<file path="config.mk">
export PLATFORM = ihp-sg13g2
export DESIGN_NAME = matrix_stream_reader
export DESIGN_NICKNAME = d
export VERILOG_FILES = /design/src/rtl/matrix_stream_reader.sv
export SDC_FILE = /design/constraint.sdc
export NUM_CORES = 1
export LEC_CHECK = 0
export BUFFER_PORTS_ARGS = -buffer_cell sg13g2_buf_2
export CAP_MARGIN = 20
export CORE_MARGIN = 17
export CORE_UTILIZATION = 59
export DETAILED_ROUTE_END_ITERATION = 12
export GPL_TIMING_DRIVEN = 0
export PLACE_DENSITY = 0.95
export SLEW_MARGIN = 5
export SYNTH_ARGS = -nofsm -noshare
export SYNTH_HDL_FRONTEND = slang
export SYNTH_SLANG_ARGS = --single-unit
</file>
<file path="constraint.sdc">
create_clock -name clk -period 5.77 [get_ports clk]
set_input_delay 1.154 -clock clk [delete_from_list [all_inputs] [get_ports clk]]
set_output_delay 1.154 -clock clk [all_outputs]
set_load 0.01 [all_outputs]
</file>
<file path="src/rtl/matrix_stream_reader.sv">
// matrix_stream_reader
// Read-side client of the matrix storage. Walks one stored matrix element by
// element, drives the display-channel read address, absorbs the storage's
// one-cycle read latency and streams each element over valid/ready with
// row-end and last markers. Never writes storage.
//
// Optional build macro MATRIX_READER_TRANSPOSE_EN adds i_transpose, which
// selects column-major traversal (row index as the inner loop). Without the
// macro the reader is row-major only.
//
// Handshake: o_elem_valid rises in SEND and stays high, with o_elem_data,
// o_row_end and o_last held stable, until a cycle in which i_elem_ready is
// also high; that rising edge is the transfer. Valid never drops without a
// transfer except on reset.
module matrix_stream_reader #(
  parameter int ADDR_W  = 8,
  parameter int DATA_W  = 32,
  parameter int DIM_W   = 3,
  parameter int MAX_DIM = 5
) (
  input  logic              clk,
  input  logic              rst,
  input  logic              i_start,
  input  logic [ADDR_W-1:0] i_base,
  input  logic [DIM_W-1:0]  i_rows,
  input  logic [DIM_W-1:0]  i_cols,
`ifdef MATRIX_READER_TRANSPOSE_EN
  input  logic              i_transpose,
`endif
  output logic [ADDR_W-1:0] o_rd_addr,
  input  logic [DATA_W-1:0] i_rd_data,
  output logic [DATA_W-1:0] o_elem_data,
  output logic              o_elem_valid,
  input  logic              i_elem_ready,
  output logic              o_row_end,
  output logic              o_last,
  output logic              o_busy,
  output logic              o_done,
  output logic              o_err,
  output logic [2:0]        o_dbg_state
);

  typedef enum logic [2:0] {
    S_IDLE = 3'd0,
    S_RD   = 3'd1,
    S_CAP  = 3'd2,
    S_SEND = 3'd3,
    S_DONE = 3'd4
  } state_t;

  localparam logic [DIM_W-1:0] C_MAX = DIM_W'(MAX_DIM);
  localparam logic [DIM_W-1:0] C_ONE = DIM_W'(1);

  state_t              r_state;
  state_t              w_next_state;

  logic [ADDR_W-1:0]   r_base;
  logic [DIM_W-1:0]    r_rows;
  logic [DIM_W-1:0]    r_cols;
  logic [DIM_W-1:0]    r_r;
  logic [DIM_W-1:0]    r_c;
  logic                r_err;
  logic [ADDR_W-1:0]   r_rd_addr;
  logic [DATA_W-1:0]   r_elem_data;
  logic                r_row_end;
  logic                r_last;

  logic                w_col_major;
  logic                w_accept;
  logic                w_zero;
  logic                w_oversize;
  logic                w_req_ok;
  logic                w_r_at_end;
  logic                w_c_at_end;
  logic                w_handshake;
  logic                w_advance;
  logic [DIM_W-1:0]    w_next_r;
  logic [DIM_W-1:0]    w_next_c;
  logic [2*DIM_W-1:0]  w_prod;
  logic [ADDR_W-1:0]   w_next_addr;

`ifdef MATRIX_READER_TRANSPOSE_EN
  logic                r_transpose;

  // Traversal order is latched with the request so it cannot change mid-walk
  always_ff @(posedge clk or posedge rst) begin
    if (rst) begin
      r_transpose <= 1'b0;
    end else if (w_accept) begin
      r_transpose <= i_transpose;
    end
  end

  assign w_col_major = r_transpose;
`else
  assign w_col_major = 1'b0;
`endif

  // Request qualification; empty matrices finish quietly, oversize ones flag an error
  assign w_accept    = (r_state == S_IDLE) && i_start;
  assign w_zero      = (i_rows == '0) || (i_cols == '0);
  assign w_oversize  = (i_rows > C_MAX) || (i_cols > C_MAX);
  assign w_req_ok    = !w_zero && !w_oversize;

  assign w_r_at_end  = (r_r == (r_rows - C_ONE));
  assign w_c_at_end  = (r_c == (r_cols - C_ONE));
  assign w_handshake = (r_state == S_SEND) && i_elem_ready;
  assign w_advance   = w_handshake && !r_last;

  // Next element indices: inner loop is the column (row-major) or the row (column-major)
  always_comb begin
    w_next_r = r_r;
    w_next_c = r_c;
    if (w_col_major) begin
      if (w_r_at_end) begin
        w_next_r = '0;
        w_next_c = r_c + C_ONE;
      end else begin
        w_next_r = r_r + C_ONE;
      end
    end else begin
      if (w_c_at_end) begin
        w_next_c = '0;
        w_next_r = r_r + C_ONE;
      end else begin
        w_next_c = r_c + C_ONE;
      end
    end
  end

  // Linear address of the next element; the sum wraps modulo 2^ADDR_W
  assign w_prod      = {{DIM_W{1'b0}}, w_next_r} * {{DIM_W{1'b0}}, r_cols};
  assign w_next_addr = r_base + ADDR_W'(w_prod) + ADDR_W'(w_next_c);

  // FSM state register
  always_ff @(posedge clk or posedge rst) begin
    if (rst) begin
      r_state <= S_IDLE;
    end else begin
      r_state <= w_next_state;
    end
  end

  // FSM next-state logic
  always_comb begin
    w_next_state = r_state;
    case (r_state)
      S_IDLE: begin
        if (i_start) begin
          w_next_state = w_req_ok ? S_RD : S_DONE;
        end
      end
      S_RD:   w_next_state = S_CAP;
      S_CAP:  w_next_state = S_SEND;
      S_SEND: begin
        if (i_elem_ready) begin
          w_next_state = r_last ? S_DONE : S_RD;
        end
      end
      S_DONE: w_next_state = S_IDLE;
      default: w_next_state = S_IDLE;
    endcase
  end

  // FSM outputs; markers are only meaningful alongside valid so they are gated by SEND
  always_comb begin
    o_elem_valid = 1'b0;
    o_row_end    = 1'b0;
    o_last       = 1'b0;
    o_busy       = 1'b1;
    o_done       = 1'b0;
    o_err        = 1'b0;
    case (r_state)
      S_IDLE: o_busy = 1'b0;
      S_SEND: begin
        o_elem_valid = 1'b1;
        o_row_end    = r_row_end;
        o_last       = r_last;
      end
      S_DONE: begin
        o_done = 1'b1;
        o_err  = r_err;
      end
      default: ;
    endcase
  end

  // Latch the request; geometry and base stay frozen until the next accepted start
  always_ff @(posedge clk or posedge rst) begin
    if (rst) begin
      r_base <= '0;
      r_rows <= '0;
      r_cols <= '0;
      r_err  <= 1'b0;
    end else if (w_accept) begin
      r_base <= i_base;
      r_rows <= i_rows;
      r_cols <= i_cols;
      r_err  <= w_oversize;
    end
  end

  // Element indices: cleared at start, stepped once per accepted non-final transfer
  always_ff @(posedge clk or posedge rst) begin
    if (rst) begin
      r_r <= '0;
      r_c <= '0;
    end else if (w_accept) begin
      r_r <= '0;
      r_c <= '0;
    end else if (w_advance) begin
      r_r <= w_next_r;
      r_c <= w_next_c;
    end
  end

  // Read address is loaded on entry to RD and held otherwise so the mux sees no glitches
  always_ff @(posedge clk or posedge rst) begin
    if (rst) begin
      r_rd_addr <= '0;
    end else if (w_accept && w_req_ok) begin
      r_rd_addr <= i_base;
    end else if (w_advance) begin
      r_rd_addr <= w_next_addr;
    end
  end

  // Capture storage data one cycle after the address, together with its markers
  always_ff @(posedge clk or posedge rst) begin
    if (rst) begin
      r_elem_data <= '0;
      r_row_end   <= 1'b0;
      r_last      <= 1'b0;
    end else if (r_state == S_CAP) begin
      r_elem_data <= i_rd_data;
      r_row_end   <= w_col_major ? w_r_at_end : w_c_at_end;
      r_last      <= w_r_at_end && w_c_at_end;
    end
  end

  assign o_rd_addr   = r_rd_addr;
  assign o_elem_data = r_elem_data;
  assign o_dbg_state = r_state;

endmodule

</file>
==> flow_summary.html, run 1 <==
<table>
<tr><th>Metric</th><th>Value</th></tr>
<tr><th colspan="2">Worst setup path</th></tr>
<tr><td>Crit Path Max Fanout</td><td>8</td></tr>
<tr><td>Data required time of the critical path</td><td>5970 ps</td></tr>
<tr><td>Capturing element type of the critical path</td><td>flip-flop</td></tr>
<tr><td>Element type at the critical path start</td><td>flip-flop</td></tr>
<tr><td>Crit path DAT</td><td>3490 ps</td></tr>
<tr><td>Critical Setup Path Class</td><td>flip-flop to flip-flop</td></tr>
<tr><th colspan="2">Finish</th></tr>
<tr><td>Count of filler cells inserted in the layout</td><td>464</td></tr>
<tr><td>Area overhead of the layout relative to synthesis</td><td>22.6%</td></tr>
<tr><td>Final-stage net count</td><td>612</td></tr>
<tr><td>Fraction of final layout cells sized beyond drive strength 1</td><td>between 20% and 30%</td></tr>
<tr><td>Combined area of the multi-input logic cells</td><td>around 3400 um2</td></tr>
<tr><td>Commonest non-fill, non-tap cell in the layout</td><td>sg13g2_buf_2</td></tr>
<tr><td>Combined flip-flop and latch cell area</td><td>3230 um2</td></tr>
<tr><td>Antenna diodes</td><td>0</td></tr>
<tr><td>Leading cell types in the layout, fill and taps excluded</td><td>sg13g2_buf_2 (102), sg13g2_dfrbpq_1 (66), sg13g2_mux2_1 (55), sg13g2_buf_1 (53), sg13g2_inv_1 (32)</td></tr>
<tr><td>Final standard cell area without fillers</td><td>around 8700 um2</td></tr>
<tr><th colspan="2">Logic synthesis</th></tr>
<tr><td>Total of flip-flops plus latches after synthesis</td><td>66</td></tr>
<tr><td>Average cell area after synthesis</td><td>17.3 um2</td></tr>
<tr><td>Post-synthesis instance total</td><td>411</td></tr>
<tr><td>Top cells by area, synth</td><td>sg13g2_dfrbpq_1 (46%), sg13g2_mux2_1 (14%), sg13g2_xnor2_1 (4.5%)</td></tr>
<tr><td>Nets in the synthesized netlist</td><td>461</td></tr>
<tr><td>Top cell type by total area after synthesis</td><td>sg13g2_dfrbpq_1</td></tr>
<tr><td>Synthesized area</td><td>7090 um2</td></tr>
<tr><td>Top-area cell type share of the netlist area</td><td>a little under half</td></tr>
<tr><td>Synth unique cells</td><td>33</td></tr>
<tr><td>Sequential fraction of the synthesis area</td><td>45.6%</td></tr>
<tr><td>Yosys Warn Count</td><td>1</td></tr>
<tr><th colspan="2">Timing</th></tr>
<tr><td>Count of pins over their slew limit</td><td>0</td></tr>
<tr><td>Final setup violation count</td><td>0</td></tr>
<tr><td>Max-slew headroom at the worst pin</td><td>about 83%</td></tr>
<tr><td>Accumulated negative setup slack</td><td>0 ps</td></tr>
<tr><td>Unrepaired setup endpoints after global routing</td><td>false</td></tr>
<tr><td>Share of the clock period used by the worst path</td><td>57.0%</td></tr>
<tr><td>Final min period</td><td>3290 ps</td></tr>
<tr><td>Hold Violations, Final</td><td>0</td></tr>
<tr><td>Number of max-fanout violations in the final report</td><td>1</td></tr>
<tr><td>Max Clock Freq</td><td>304 MHz</td></tr>
<tr><td>Final setup skew</td><td>approximately 5.5 ps</td></tr>
<tr><td>Measured slew at the worst slew-check pin</td><td>around 440 ps</td></tr>
<tr><th colspan="2">CTS</th></tr>
<tr><td>Maximum level of the CTS H-tree</td><td>4</td></tr>
<tr><td>Worst-case clock buffer depth</td><td>2</td></tr>
<tr><td>Clk sink count</td><td>66</td></tr>
<tr><td>Number of buffers inserted during clock tree synthesis</td><td>17</td></tr>
<tr><td>Number of gates resized after cts</td><td>0</td></tr>
<tr><td>Worst skew pair latency</td><td>roughly 340 ps</td></tr>
<tr><td>Total of hold buffers inserted after clock tree synthesis</td><td>0</td></tr>
<tr><td>Clock root cell</td><td>sg13g2_buf_4</td></tr>
<tr><td>Register clock-pin slew on the reported worst setup and hold paths</td><td>30 ps</td></tr>
<tr><td>Post-CTS repair timing setup buffer count</td><td>0</td></tr>
<tr><td>Clock tree from TritonCTS</td><td>built</td></tr>
<tr><th colspan="2">Routing</th></tr>
<tr><td>Ratio of routed vias to standard cells</td><td>7.00</td></tr>
<tr><td>Routed wire length</td><td>18700 um</td></tr>
<tr><td>1st-pass router iterations</td><td>5</td></tr>
<tr><td>Iteration-0 DRC Markers</td><td>576</td></tr>
<tr><td>DRC violations left</td><td>0</td></tr>
<tr><td>Count of vias placed by the detailed router</td><td>4020</td></tr>
<tr><td>Detail-routed net length per standard cell</td><td>32.5 um</td></tr>
<tr><td>Antenna-violating nets left</td><td>0</td></tr>
<tr><th colspan="2">Floorplan</th></tr>
<tr><td>DIE AREA</td><td>just over 20000 um2</td></tr>
<tr><td>Row Count</td><td>28</td></tr>
<tr><td>Core region area</td><td>between 10000 and 15000 um2</td></tr>
<tr><td>Die Span X</td><td>144 um</td></tr>
<tr><td>Number of tapcells</td><td>0</td></tr>
<tr><td>Die Height</td><td>144 um</td></tr>
<tr><td>Effective utilization at floorplan</td><td>about three fifths</td></tr>
<tr><td>I/O pin count</td><td>99</td></tr>
<tr><th colspan="2">GRT</th></tr>
<tr><td>Grt ovf</td><td>0</td></tr>
<tr><td>Number of antenna violations at the first check in global routing</td><td>0</td></tr>
<tr><td>Total routing resource utilization after global routing</td><td>between 10% and 20%</td></tr>
<tr><td>Number of global-route vias before repair</td><td>3838</td></tr>
<tr><td>Maximum number of pins on one net before global-route repair</td><td>17</td></tr>
<tr><td>First-pass GRT wire length</td><td>28200 um</td></tr>
<tr><th colspan="2">Place</th></tr>
<tr><td>Port Buf Inserts</td><td>98</td></tr>
<tr><td>DP HPWL</td><td>between 10000 and 15000 um</td></tr>
<tr><td>Cell area after placement</td><td>about 8200 um2</td></tr>
<tr><td>Global placement routability congestion</td><td>0.517</td></tr>
<tr><th colspan="2">Outcome</th></tr>
<tr><td>Violated checks</td><td>max-fanout violations</td></tr>
<tr><td>Result of the run</td><td>complete, but fails checks</td></tr>
<tr><th colspan="2">Power and ir drop</th></tr>
<tr><td>Total power consumption of the routed design</td><td>~2.6 mW</td></tr>
<tr><td>Leakage</td><td>~250 nW</td></tr>
<tr><td>Maximum resistive drop on vdd</td><td>3080 uV</td></tr>
<tr><td>Power Dens Cells</td><td>just under 300 nW/um2</td></tr>
<tr><th colspan="2">Run</th></tr>
<tr><td>Total of max-cap violations</td><td>0</td></tr>
<tr><th colspan="2">Min path</th></tr>
<tr><td>Worst Hold Class</td><td>flip-flop to flip-flop</td></tr>
</table>
## metrics by stage
step	hold WS [ps]	std cells	util, %	worst slack, ps
6_report	294	574	75.4	2480
3_3_place_gp	272	509	69.2	2860
5_1_grt	324	574	75.4	2230
4_1_cts	297	574	75.4	2520
2_1_floorplan	262	411	-	3250
3_5_place_dp	288	543	71.3	2560
## Yosys cell counts
cell / count
sg13g2_buf_1: 19
sg13g2_a22oi_1: 16
sg13g2_or3_1: 3
sg13g2_a21oi_1: 19
sg13g2_a21oi_2: 3
sg13g2_nor2b_2: 1
sg13g2_nor3_2: 1
sg13g2_nand4_1: 4
sg13g2_buf_4: 1
sg13g2_o21ai_1: 26
sg13g2_nor3_1: 10
sg13g2_nor4_1: 3
sg13g2_nor4_2: 1
sg13g2_and4_1: 1
sg13g2_nand2_1: 31
sg13g2_nor2b_1: 8
sg13g2_dfrbpq_1: 66
sg13g2_buf_8: 6
sg13g2_nand3b_1: 1
sg13g2_buf_2: 4
sg13g2_mux2_1: 55
sg13g2_nor2_1: 27
sg13g2_or2_1: 5
sg13g2_xnor2_1: 22
sg13g2_and2_1: 9
sg13g2_nand2b_1: 11
sg13g2_xor2_1: 5
sg13g2_nand3_1: 15
sg13g2_inv_1: 18
sg13g2_a221oi_1: 8
sg13g2_a21o_1: 4
sg13g2_or4_1: 3
sg13g2_and3_1: 5
## area by class of cell
class | instances | share of cell area (%)
Timing Repair Buffer | 132 | 13.1
Clock inverter | 14 | 0.876
Sequential cell | 66 | 37.2
Multi-Input combinational cell | 297 | 39.4
Buffer | 30 | 3.80
Clock buffer | 17 | 4.51
Inverter | 18 | 1.13
## critical path: stages, from the launching register on
cell and delay (ps):
sg13g2_dfrbpq_1 190, sg13g2_buf_8 80, sg13g2_buf_1 180, sg13g2_nor2b_2 210, sg13g2_a221oi_1 100, sg13g2_buf_4 100, sg13g2_buf_1 140, sg13g2_or2_1 140
sg13g2_buf_1 170, sg13g2_a21o_1 150, sg13g2_a221oi_1 270, sg13g2_buf_2 160, sg13g2_buf_1 160, sg13g2_xnor2_1 180, sg13g2_mux2_1 220, sg13g2_or4_1 240
sg13g2_a21oi_2 140, sg13g2_a21oi_2 80, sg13g2_o21ai_1 110, sg13g2_nand4_1 130
## per-layer routing
| layer | wire length, um | up-vias | GRT usage [%] | part of all wire, % |
|---|---|---|---|---|
| Metal1 | - | 1802 | - | - |
| Metal2 | 9760 | 1865 | 35.5 | 52 |
| Metal3 | 6690 | 343 | 15.7 | 36 |
| Metal4 | 2160 | 10 | 1.38 | 12 |
| Metal5 | 42 | - | 0 | 0.23 |
## cells by family (layout without fill, tap and decap cells)
kind of cell / count (synthesis) / in the layout / share of synthesized area [%]
and+or+nand+nor: 139 / 139 / 17.6
AOI/OAI and AO/OA: 76 / 76 / 11.2
DFF: 66 / 66 / 45.6
muxes: 55 / 55 / 14.1
buffers and inverters: 48 / 211 / 6.04
xor gates and xnor gates: 27 / 27 / 5.53
## registers in the layout, summed over array words and instances, names as in the netlist
name         count
o_elem_data     32
o_rd_addr        8
r_base           8
o_dbg_state      3
r_c              3
r_cols           3
r_r              3
r_rows           3
r_err            1
r_last           1
r_row_end        1
## path summary, 6_finish.rpt
| path | slack, ps | cells after the start | to | start |
|---|---|---|---|---|
| max | 2480 | 19 | o_rd_addr[7] | r_c[0] |
| min | 290 | 2 | o_rd_addr[0] | o_rd_addr[0] |
| max reg2reg | 2480 | 19 | o_rd_addr[7] | r_c[0] |
| min reg2reg | 290 | 2 | o_rd_addr[0] | o_rd_addr[0] |
| max in group asynchronous | 3880 | 5 | o_elem_data[25] | rst |
| min in group asynchronous | 1270 | 3 | r_r[2] | rst |
## where the power goes
part / internal (mW) / total (mW) / switching [mW]
Sequential: 0.928 / 1.03 / 0.0978
Clock: 0.216 / 0.361 / 0.145
Combinational: 0.544 / 1.17 / 0.627
Power figures use the tool's default switching activity.
==> inputs of run 2 (changes only) <==
--- a/config.mk
+++ b/config.mk
@@ -8,10 +8,10 @@
 export BUFFER_PORTS_ARGS = -buffer_cell sg13g2_buf_2
 export CAP_MARGIN = 20
 export CORE_MARGIN = 17
-export CORE_UTILIZATION = 59
+export CORE_UTILIZATION = 50
 export DETAILED_ROUTE_END_ITERATION = 12
 export GPL_TIMING_DRIVEN = 0
-export PLACE_DENSITY = 0.95
+export PLACE_DENSITY = 0.87
 export SLEW_MARGIN = 5
 export SYNTH_ARGS = -nofsm -noshare
 export SYNTH_HDL_FRONTEND = slang
==> constraint.sdc (replaced) <==
create_clock -name clk -period 3 [get_ports clk]
set_input_delay 0.6 -clock clk [delete_from_list [all_inputs] [get_ports clk]]
set_output_delay 0.6 -clock clk [all_outputs]
set_load 0.01 [all_outputs]
==> run 2 against run 1 <==
The flow still finishes with violations (max-fanout violations); flip-flop and latch count unchanged; combinational power increased by 91%; worst hold slack got worse by 3.0 ps; largest power group unchanged.
==> flow_summary.html, run 2 (synthesis results as in run 1) <==
<table>
<tr><th>Metric</th><th>Value</th></tr>
<tr><th colspan="2">Outcome</th></tr>
<tr><td>Result of the run</td><td>complete, but fails checks (unchanged)</td></tr>
<tr><td>Violated checks</td><td>max-fanout violations (unchanged)</td></tr>
<tr><th colspan="2">Floorplan</th></tr>
<tr><td>Row Count</td><td>31 (was 28)</td></tr>
<tr><td>Number of tapcells</td><td>0 (unchanged)</td></tr>
<tr><td>Die Span X</td><td>153 um (was 144 um)</td></tr>
<tr><td>I/O pin count</td><td>99 (unchanged)</td></tr>
<tr><td>Core region area</td><td>13900 um2 (was 11500 um2)</td></tr>
<tr><td>Effective utilization at floorplan</td><td>51.0% (was 61.5%)</td></tr>
<tr><td>Die Height</td><td>153 um (was 144 um)</td></tr>
<tr><td>DIE AREA</td><td>23400 um2 (was 20600 um2)</td></tr>
<tr><th colspan="2">Finish</th></tr>
<tr><td>Flip-flop count of the largest register, all copies and words added</td><td>32 (unchanged)</td></tr>
<tr><td>Commonest non-fill, non-tap cell in the layout</td><td>sg13g2_buf_2 (unchanged)</td></tr>
<tr><td>Count of non-filler cells in the finished layout</td><td>585 (was 574)</td></tr>
<tr><td>Fraction of final layout cells sized beyond drive strength 1</td><td>23.9% (was 23.0%)</td></tr>
<tr><td>Antenna diodes</td><td>0 (unchanged)</td></tr>
<tr><td>Count of filler cells inserted in the layout</td><td>669 (was 464)</td></tr>
<tr><td>Final-stage net count</td><td>623 (was 612)</td></tr>
<tr><td>Area overhead of the layout relative to synthesis</td><td>24.0% (was 22.6%)</td></tr>
<tr><td>Final standard cell area without fillers</td><td>8790 um2 (was 8690 um2)</td></tr>
<tr><td>Leading cell types in the layout, fill and taps excluded</td><td>sg13g2_buf_2 (108), sg13g2_dfrbpq_1 (66), sg13g2_buf_1 (57), sg13g2_mux2_1 (55), sg13g2_inv_1 (32) (was sg13g2_buf_2 (102), sg13g2_dfrbpq_1 (66), sg13g2_mux2_1 (55), sg13g2_buf_1 (53), sg13g2_inv_1 (32))</td></tr>
<tr><th colspan="2">Worst setup path</th></tr>
<tr><td>Crit path DAT</td><td>2990 ps (was 3490 ps)</td></tr>
<tr><td>Worst setup slack for register-to-register paths</td><td>210 ps (was 2480 ps)</td></tr>
<tr><td>Crit Path Max Fanout</td><td>8 (unchanged)</td></tr>
<tr><td>Capturing element type of the critical path</td><td>flip-flop (unchanged)</td></tr>
<tr><td>Data required time of the critical path</td><td>3200 ps (was 5970 ps)</td></tr>
<tr><td>Element type at the critical path start</td><td>flip-flop (unchanged)</td></tr>
<tr><td>Critical Setup Path Class</td><td>flip-flop to flip-flop (unchanged)</td></tr>
<tr><th colspan="2">CTS</th></tr>
<tr><td>Clock root cell</td><td>sg13g2_buf_4 (unchanged)</td></tr>
<tr><td>Worst-case clock buffer depth</td><td>2 (unchanged)</td></tr>
<tr><td>Worst skew pair latency</td><td>330 ps (was 340 ps)</td></tr>
<tr><td>Number of buffers inserted during clock tree synthesis</td><td>17 (unchanged)</td></tr>
<tr><td>Total of hold buffers inserted after clock tree synthesis</td><td>0 (unchanged)</td></tr>
<tr><td>Clk sink count</td><td>66 (unchanged)</td></tr>
<tr><td>Clock tree from TritonCTS</td><td>built (unchanged)</td></tr>
<tr><td>Maximum level of the CTS H-tree</td><td>4 (unchanged)</td></tr>
<tr><td>Register clock-pin slew on the reported worst setup and hold paths</td><td>30 ps (about the same)</td></tr>
<tr><th colspan="2">Place</th></tr>
<tr><td>Port Buf Inserts</td><td>98 (unchanged)</td></tr>
<tr><td>Placed Cells</td><td>543 (unchanged)</td></tr>
<tr><td>Cell area after placement</td><td>8230 um2 (unchanged)</td></tr>
<tr><td>DP HPWL</td><td>12600 um (was 13600 um)</td></tr>
<tr><td>Global placement routability congestion</td><td>0.522 (was 0.517)</td></tr>
<tr><th colspan="2">Timing</th></tr>
<tr><td>Count of pins over their slew limit</td><td>0 (unchanged)</td></tr>
<tr><td>Final setup violation count</td><td>0 (unchanged)</td></tr>
<tr><td>Max Clock Freq</td><td>358 MHz (was 304 MHz)</td></tr>
<tr><td>Final min period</td><td>2790 ps (was 3290 ps)</td></tr>
<tr><td>Share of the clock period used by the worst path</td><td>93.0% (was 57.0%)</td></tr>
<tr><td>Accumulated negative setup slack</td><td>0 ps (unchanged)</td></tr>
<tr><td>Number of max-fanout violations in the final report</td><td>1 (unchanged)</td></tr>
<tr><td>Tightest hold margin</td><td>291 ps (was 294 ps)</td></tr>
<tr><td>Unrepaired setup endpoints after global routing</td><td>false (unchanged)</td></tr>
<tr><td>Max-slew headroom at the worst pin</td><td>84.3% (was 82.5%)</td></tr>
<tr><td>Hold Violations, Final</td><td>0 (unchanged)</td></tr>
<tr><td>Final setup skew</td><td>6.75 ps (was 5.52 ps)</td></tr>
<tr><td>Measured slew at the worst slew-check pin</td><td>393 ps (was 438 ps)</td></tr>
<tr><th colspan="2">Power and ir drop</th></tr>
<tr><td>Sequential power share</td><td>40.1% (about the same)</td></tr>
<tr><td>Sw frac</td><td>32.5% (was 34.0%)</td></tr>
<tr><td>Leakage</td><td>384 nW (was 249 nW)</td></tr>
<tr><td>Power spent charging and discharging nets</td><td>1.59 mW (was 0.869 mW)</td></tr>
<tr><td>Maximum resistive drop on vdd</td><td>9630 uV (was 3080 uV)</td></tr>
<tr><td>Clock share of power</td><td>14.0% (was 14.1%)</td></tr>
<tr><td>Power Dens Cells</td><td>556 nW/um2 (was 294 nW/um2)</td></tr>
<tr><td>Power share of the combinational group</td><td>45.9% (was 45.8%)</td></tr>
<tr><td>Cell internal pwr</td><td>3.30 mW (was 1.69 mW)</td></tr>
<tr><th colspan="2">GRT</th></tr>
<tr><td>Number of global-route vias before repair</td><td>3642 (was 3838)</td></tr>
<tr><td>First-pass GRT wire length</td><td>25600 um (was 28200 um)</td></tr>
<tr><td>Grt ovf</td><td>0 (unchanged)</td></tr>
<tr><td>Maximum number of pins on one net before global-route repair</td><td>17 (unchanged)</td></tr>
<tr><td>Number of antenna violations at the first check in global routing</td><td>0 (unchanged)</td></tr>
<tr><td>Total routing resource utilization after global routing</td><td>9.55% (was 12.5%)</td></tr>
<tr><th colspan="2">Routing</th></tr>
<tr><td>Ratio of routed vias to standard cells</td><td>6.43 (was 7.00)</td></tr>
<tr><td>DRC violations left</td><td>0 (unchanged)</td></tr>
<tr><td>1st-pass router iterations</td><td>4 (was 5)</td></tr>
<tr><td>Routed wire length</td><td>16800 um (was 18700 um)</td></tr>
<tr><td>Iteration-0 DRC Markers</td><td>277 (was 576)</td></tr>
<tr><td>Count of vias placed by the detailed router</td><td>3760 (was 4020)</td></tr>
<tr><td>Antenna-violating nets left</td><td>0 (unchanged)</td></tr>
<tr><td>Detail-routed net length per standard cell</td><td>28.6 um (was 32.5 um)</td></tr>
<tr><th colspan="2">Run</th></tr>
<tr><td>Total of max-cap violations</td><td>0 (unchanged)</td></tr>
<tr><th colspan="2">Min path</th></tr>
<tr><td>Worst Hold Class</td><td>flip-flop to flip-flop (unchanged)</td></tr>
</table>
run 2: cell count changes in the layout (fill, tap and decap cells not counted):
cell / before / now
sg13g2_buf_2: 102 / 108
sg13g2_or2_1: 5 / 4
sg13g2_buf_1: 53 / 57
sg13g2_or2_2: 0 / 1
sg13g2_buf_4: 2 / 3
run 2: final cells by class:
type | instances | area (um2) | area share, %
Clock inverter | 14 | 76.2 | 0.867
Buffer | 29 | 323 | 3.67
Clock buffer | 17 | 392 | 4.46
Timing Repair Buffer | 144 | 1240 | 14.1
Multi-Input combinational cell | 297 | 3430 | 39.0
Inverter | 18 | 98.0 | 1.11
Sequential cell | 66 | 3230 | 36.8
run 2: per-stage QoR:
stage / util, % / setup slack, ps / power, mW
after floorplan: - / 559 / 3.42
after global placement: 57.4 / 345 / 3.93
after detailed placement: 59.2 / -68.6 / 4.09
after CTS: 62.8 / 30.6 / 4.83
after global routing: 63.3 / 0.212 / 5.15
final: 63.3 / 210 / 4.89
run 2: per-layer routing:
layer / global-route usage [%] / vias to the layer above / wire length (um)
Metal4: 0.800 / 5 / 1210
Metal2: 26.4 / 1762 / 9190
Metal1: - / 1823 / -
Metal5: 0 / - / 56
Metal3: 12.8 / 170 / 6300
run 2: timing repair:
action | 4_1_cts | 5_1_grt
gates resized for setup | 0 | 9
endpoints found under the hold margin | 0 | 0
pin swaps | 4 | 9
setup buffers | 6 | 6
setup endpoints to repair | 2 | 4
run 2: power groups by stage:
stage,logic (mW),clock network (mW),registers [mW]
CTS,2.18,0.689,1.96
finish,2.24,0.684,1.96
detailed placement,2.12,0,1.96
floorplan,1.43,0,1.98
global placement,1.99,0,1.95
global route,2.42,0.730,2.00
run 2: final timing paths:
kind | end | start | cells after the start
worst max register to register | o_rd_addr[7] | r_c[1] | 19
min in group asynchronous | r_base[1] | rst | 3
worst max-delay path | o_rd_addr[7] | r_c[1] | 19
worst min register to register | r_err | r_err | 2
worst min-delay path | r_err | r_err | 2
max in group asynchronous | o_elem_data[22] | rst | 6
run 2: critical path, cell delays in order (launching register included):
cell             delay [ps]
sg13g2_dfrbpq_1         200
sg13g2_buf_8             80
sg13g2_buf_2            110
sg13g2_xnor2_1          100
sg13g2_a221oi_1         160
sg13g2_buf_4            140
sg13g2_buf_4            110
sg13g2_or3_1            100
sg13g2_buf_8             90
sg13g2_nand4_1          200
sg13g2_xnor2_1          160
sg13g2_xnor2_1          150
sg13g2_buf_2            140
sg13g2_mux2_1           180
sg13g2_a221oi_1         170
sg13g2_or4_1            160
sg13g2_a21oi_2          110
sg13g2_and3_1           110
sg13g2_o21ai_1           80
sg13g2_nand4_1          110
==> inputs of run 3 (changes only) <==
--- a/config.mk
+++ b/config.mk
@@ -7,6 +7,7 @@
 export LEC_CHECK = 0
 export BUFFER_PORTS_ARGS = -buffer_cell sg13g2_buf_2
 export CAP_MARGIN = 20
+export CORE_ASPECT_RATIO = 1.25
 export CORE_MARGIN = 17
 export CORE_UTILIZATION = 50
 export DETAILED_ROUTE_END_ITERATION = 12
==> run 3 against run 2 <==
The flow still finishes with violations (max-fanout violations); utilization is 1.4 points higher; final cell count is 0.51% higher; register-to-register slack got worse by 30 ps; setup slack worse by 32 ps; largest cell class unchanged; highest routed layer is now Metal4.
==> flow_summary.html, run 3 (synthesis results as in run 1) <==
<table>
<tr><th>Metric</th><th>Value</th></tr>
<tr><th colspan="2">Timing</th></tr>
<tr><td>Final setup violation count</td><td>0 (unchanged)</td></tr>
<tr><td>Tightest hold margin</td><td>291 ps (unchanged)</td></tr>
<tr><td>Share of the clock period used by the worst path</td><td>94.1% (was 93.0%)</td></tr>
<tr><td>Hold Violations, Final</td><td>0 (unchanged)</td></tr>
<tr><td>Max Clock Freq</td><td>354 MHz (was 358 MHz)</td></tr>
<tr><td>Final setup skew</td><td>8.18 ps (was 6.75 ps)</td></tr>
<tr><td>Count of pins over their slew limit</td><td>0 (unchanged)</td></tr>
<tr><td>Number of max-fanout violations in the final report</td><td>1 (unchanged)</td></tr>
<tr><td>Measured slew at the worst slew-check pin</td><td>376 ps (was 393 ps)</td></tr>
<tr><td>Max-slew headroom at the worst pin</td><td>85.0% (was 84.3%)</td></tr>
<tr><td>Final min period</td><td>2820 ps (was 2790 ps)</td></tr>
<tr><th colspan="2">Power and ir drop</th></tr>
<tr><td>Sequential power share</td><td>39.9% (was 40.1%)</td></tr>
<tr><td>Cell internal pwr</td><td>3.30 mW (about the same)</td></tr>
<tr><td>Clock share of power</td><td>13.9% (was 14.0%)</td></tr>
<tr><td>Maximum resistive drop on vdd</td><td>5640 uV (was 9630 uV)</td></tr>
<tr><td>Sw frac</td><td>33.1% (was 32.5%)</td></tr>
<tr><td>Power spent charging and discharging nets</td><td>1.63 mW (was 1.59 mW)</td></tr>
<tr><td>Power share of the combinational group</td><td>46.2% (was 45.9%)</td></tr>
<tr><td>Leakage</td><td>369 nW (was 384 nW)</td></tr>
<tr><td>Power Dens Cells</td><td>559 nW/um2 (was 556 nW/um2)</td></tr>
<tr><th colspan="2">Floorplan</th></tr>
<tr><td>Die Height</td><td>167 um (was 153 um)</td></tr>
<tr><td>DIE AREA</td><td>23500 um2 (was 23400 um2)</td></tr>
<tr><td>Row Count</td><td>34 (was 31)</td></tr>
<tr><td>Core region area</td><td>13600 um2 (was 13900 um2)</td></tr>
<tr><td>Die Span X</td><td>141 um (was 153 um)</td></tr>
<tr><td>Number of tapcells</td><td>0 (unchanged)</td></tr>
<tr><td>Effective utilization at floorplan</td><td>52.0% (was 51.0%)</td></tr>
<tr><td>I/O pin count</td><td>99 (unchanged)</td></tr>
<tr><th colspan="2">CTS</th></tr>
<tr><td>Number of buffers inserted during clock tree synthesis</td><td>17 (unchanged)</td></tr>
<tr><td>Clk sink count</td><td>66 (unchanged)</td></tr>
<tr><td>Maximum level of the CTS H-tree</td><td>4 (unchanged)</td></tr>
<tr><td>Clock tree from TritonCTS</td><td>built (unchanged)</td></tr>
<tr><td>Worst-case clock buffer depth</td><td>2 (unchanged)</td></tr>
<tr><td>Register clock-pin slew on the reported worst setup and hold paths</td><td>30 ps (about the same)</td></tr>
<tr><td>Clock root cell</td><td>sg13g2_buf_4 (unchanged)</td></tr>
<tr><td>Worst skew pair latency</td><td>330 ps (about the same)</td></tr>
<tr><th colspan="2">Routing</th></tr>
<tr><td>1st-pass router iterations</td><td>4 (unchanged)</td></tr>
<tr><td>Antenna-violating nets left</td><td>0 (unchanged)</td></tr>
<tr><td>Routed wire length</td><td>17500 um (was 16800 um)</td></tr>
<tr><td>Detail-routed net length per standard cell</td><td>29.7 um (was 28.6 um)</td></tr>
<tr><td>Count of vias placed by the detailed router</td><td>3878 (was 3760)</td></tr>
<tr><td>DRC violations left</td><td>0 (unchanged)</td></tr>
<tr><td>Iteration-0 DRC Markers</td><td>314 (was 277)</td></tr>
<tr><td>Ratio of routed vias to standard cells</td><td>6.60 (was 6.43)</td></tr>
<tr><th colspan="2">GRT</th></tr>
<tr><td>Number of global-route vias before repair</td><td>3718 (was 3642)</td></tr>
<tr><td>Total routing resource utilization after global routing</td><td>10.1% (was 9.55%)</td></tr>
<tr><td>Grt ovf</td><td>0 (unchanged)</td></tr>
<tr><td>Number of antenna violations at the first check in global routing</td><td>0 (unchanged)</td></tr>
<tr><td>First-pass GRT wire length</td><td>27100 um (was 25600 um)</td></tr>
<tr><td>Maximum number of pins on one net before global-route repair</td><td>17 (unchanged)</td></tr>
<tr><th colspan="2">Outcome</th></tr>
<tr><td>Violated checks</td><td>max-fanout violations (unchanged)</td></tr>
<tr><td>Result of the run</td><td>complete, but fails checks (unchanged)</td></tr>
<tr><th colspan="2">Finish</th></tr>
<tr><td>Flip-flop count of the largest register, all copies and words added</td><td>32 (unchanged)</td></tr>
<tr><td>Leading cell types in the layout, fill and taps excluded</td><td>sg13g2_buf_2 (108), sg13g2_dfrbpq_1 (66), sg13g2_buf_1 (60), sg13g2_mux2_1 (55), sg13g2_inv_1 (32) (was sg13g2_buf_2 (108), sg13g2_dfrbpq_1 (66), sg13g2_buf_1 (57), sg13g2_mux2_1 (55), sg13g2_inv_1 (32))</td></tr>
<tr><td>Area overhead of the layout relative to synthesis</td><td>24.4% (was 24.0%)</td></tr>
<tr><td>Antenna diodes</td><td>0 (unchanged)</td></tr>
<tr><td>Final-stage net count</td><td>626 (was 623)</td></tr>
<tr><td>Commonest non-fill, non-tap cell in the layout</td><td>sg13g2_buf_2 (unchanged)</td></tr>
<tr><td>Count of non-filler cells in the finished layout</td><td>588 (was 585)</td></tr>
<tr><td>Share of the core filled with cells</td><td>64.7% (was 63.3%)</td></tr>
<tr><td>Fraction of final layout cells sized beyond drive strength 1</td><td>24.0% (was 23.9%)</td></tr>
<tr><td>Final standard cell area without fillers</td><td>8820 um2 (was 8790 um2)</td></tr>
<tr><th colspan="2">Worst setup path</th></tr>
<tr><td>Data required time of the critical path</td><td>3200 ps (about the same)</td></tr>
<tr><td>Critical path origin</td><td>r_r[0] (was r_c[1])</td></tr>
<tr><td>Crit Path Max Fanout</td><td>8 (unchanged)</td></tr>
<tr><td>R2r startpoint</td><td>r_r[0] (was r_c[1])</td></tr>
<tr><td>Crit path DAT</td><td>3020 ps (was 2990 ps)</td></tr>
<tr><td>Capturing element type of the critical path</td><td>flip-flop (unchanged)</td></tr>
<tr><td>Critical Setup Path Class</td><td>flip-flop to flip-flop (unchanged)</td></tr>
<tr><td>Element type at the critical path start</td><td>flip-flop (unchanged)</td></tr>
<tr><th colspan="2">Min path</th></tr>
<tr><td>Worst Hold Class</td><td>flip-flop to flip-flop (unchanged)</td></tr>
<tr><td>Worst Min Path Start</td><td>o_rd_addr[0] (was r_err)</td></tr>
<tr><th colspan="2">Run</th></tr>
<tr><td>Total of max-cap violations</td><td>0 (unchanged)</td></tr>
<tr><th colspan="2">Place</th></tr>
<tr><td>Placed Cells</td><td>544 (was 543)</td></tr>
<tr><td>Port Buf Inserts</td><td>98 (unchanged)</td></tr>
<tr><td>DP HPWL</td><td>13000 um (was 12600 um)</td></tr>
<tr><td>Cell area after placement</td><td>8230 um2 (about the same)</td></tr>
<tr><td>Global placement routability congestion</td><td>0.446 (was 0.522)</td></tr>
</table>
run 3: metrics by stage:
step / worst slack [ps] / setup TNS (ps) / power (mW)
detailed placement: -82.2 / -149 / 4.11
floorplan: 559 / 0 / 3.42
global placement: 372 / 0 / 3.93
CTS: 4.04 / 0 / 4.85
finish: 178 / 0 / 4.93
global route: -7.38 / -7.38 / 5.22
run 3: final timing paths:
check | depth (start not counted) | to | slack [ps]
min | 2 | o_rd_addr[0] | 290
max reg2reg | 19 | o_rd_addr[7] | 180
max | 19 | o_rd_addr[7] | 180
min in group asynchronous | 3 | r_base[4] | 630
max in group asynchronous | 7 | o_elem_data[12] | 1480
min reg2reg | 2 | o_rd_addr[0] | 290
run 3: power groups by stage:
stage               registers [mW]  clock network [mW]  logic, mW
floorplan                     1.98                   0       1.43
global placement              1.95                   0       1.98
detailed placement            1.97                   0       2.14
CTS                           1.97               0.693       2.19
global route                  2.00               0.737       2.48
finish                        1.97               0.685       2.28
run 3: routing by layer:
metal	wire [um]	vias to the layer above	global-route usage [%]
Metal5	0	-	0
Metal2	9070	1811	27.9
Metal3	6700	234	13.3
Metal4	1690	0	1.14
Metal1	-	1833	-
run 3: worst max-delay path: stages, from the launching register on:
cell	delay, ps
sg13g2_dfrbpq_1	170
sg13g2_buf_2	80
sg13g2_buf_1	170
sg13g2_inv_1	70
sg13g2_buf_1	110
sg13g2_buf_1	170
sg13g2_nor3_2	150
sg13g2_buf_2	160
sg13g2_o21ai_1	70
sg13g2_a221oi_1	190
sg13g2_buf_2	140
sg13g2_buf_2	120
sg13g2_nor3_1	80
sg13g2_nor4_2	240
sg13g2_a21oi_1	70
sg13g2_or4_1	240
sg13g2_a21oi_2	150
sg13g2_a21oi_2	80
sg13g2_o21ai_1	100
sg13g2_nand4_1	110
run 3: area by class of cell:
cell class | instances | area [um2]
multi-input combinational | 297 | 3440
inverter | 18 | 98.0
sequential | 66 | 3230
buffer | 29 | 323
fill | 638 | 4810
timing repair buffer | 147 | 1260
clock inverter | 14 | 76.2
clock buffer | 17 | 392
run 3: what timing repair did:
item | in CTS | in global routing
setup buffers | 3 | 11
setup endpoints to repair | 2 | 4
pin swaps | 1 | 11
gates resized for setup | 0 | 9
hold buffers | 0 | 0
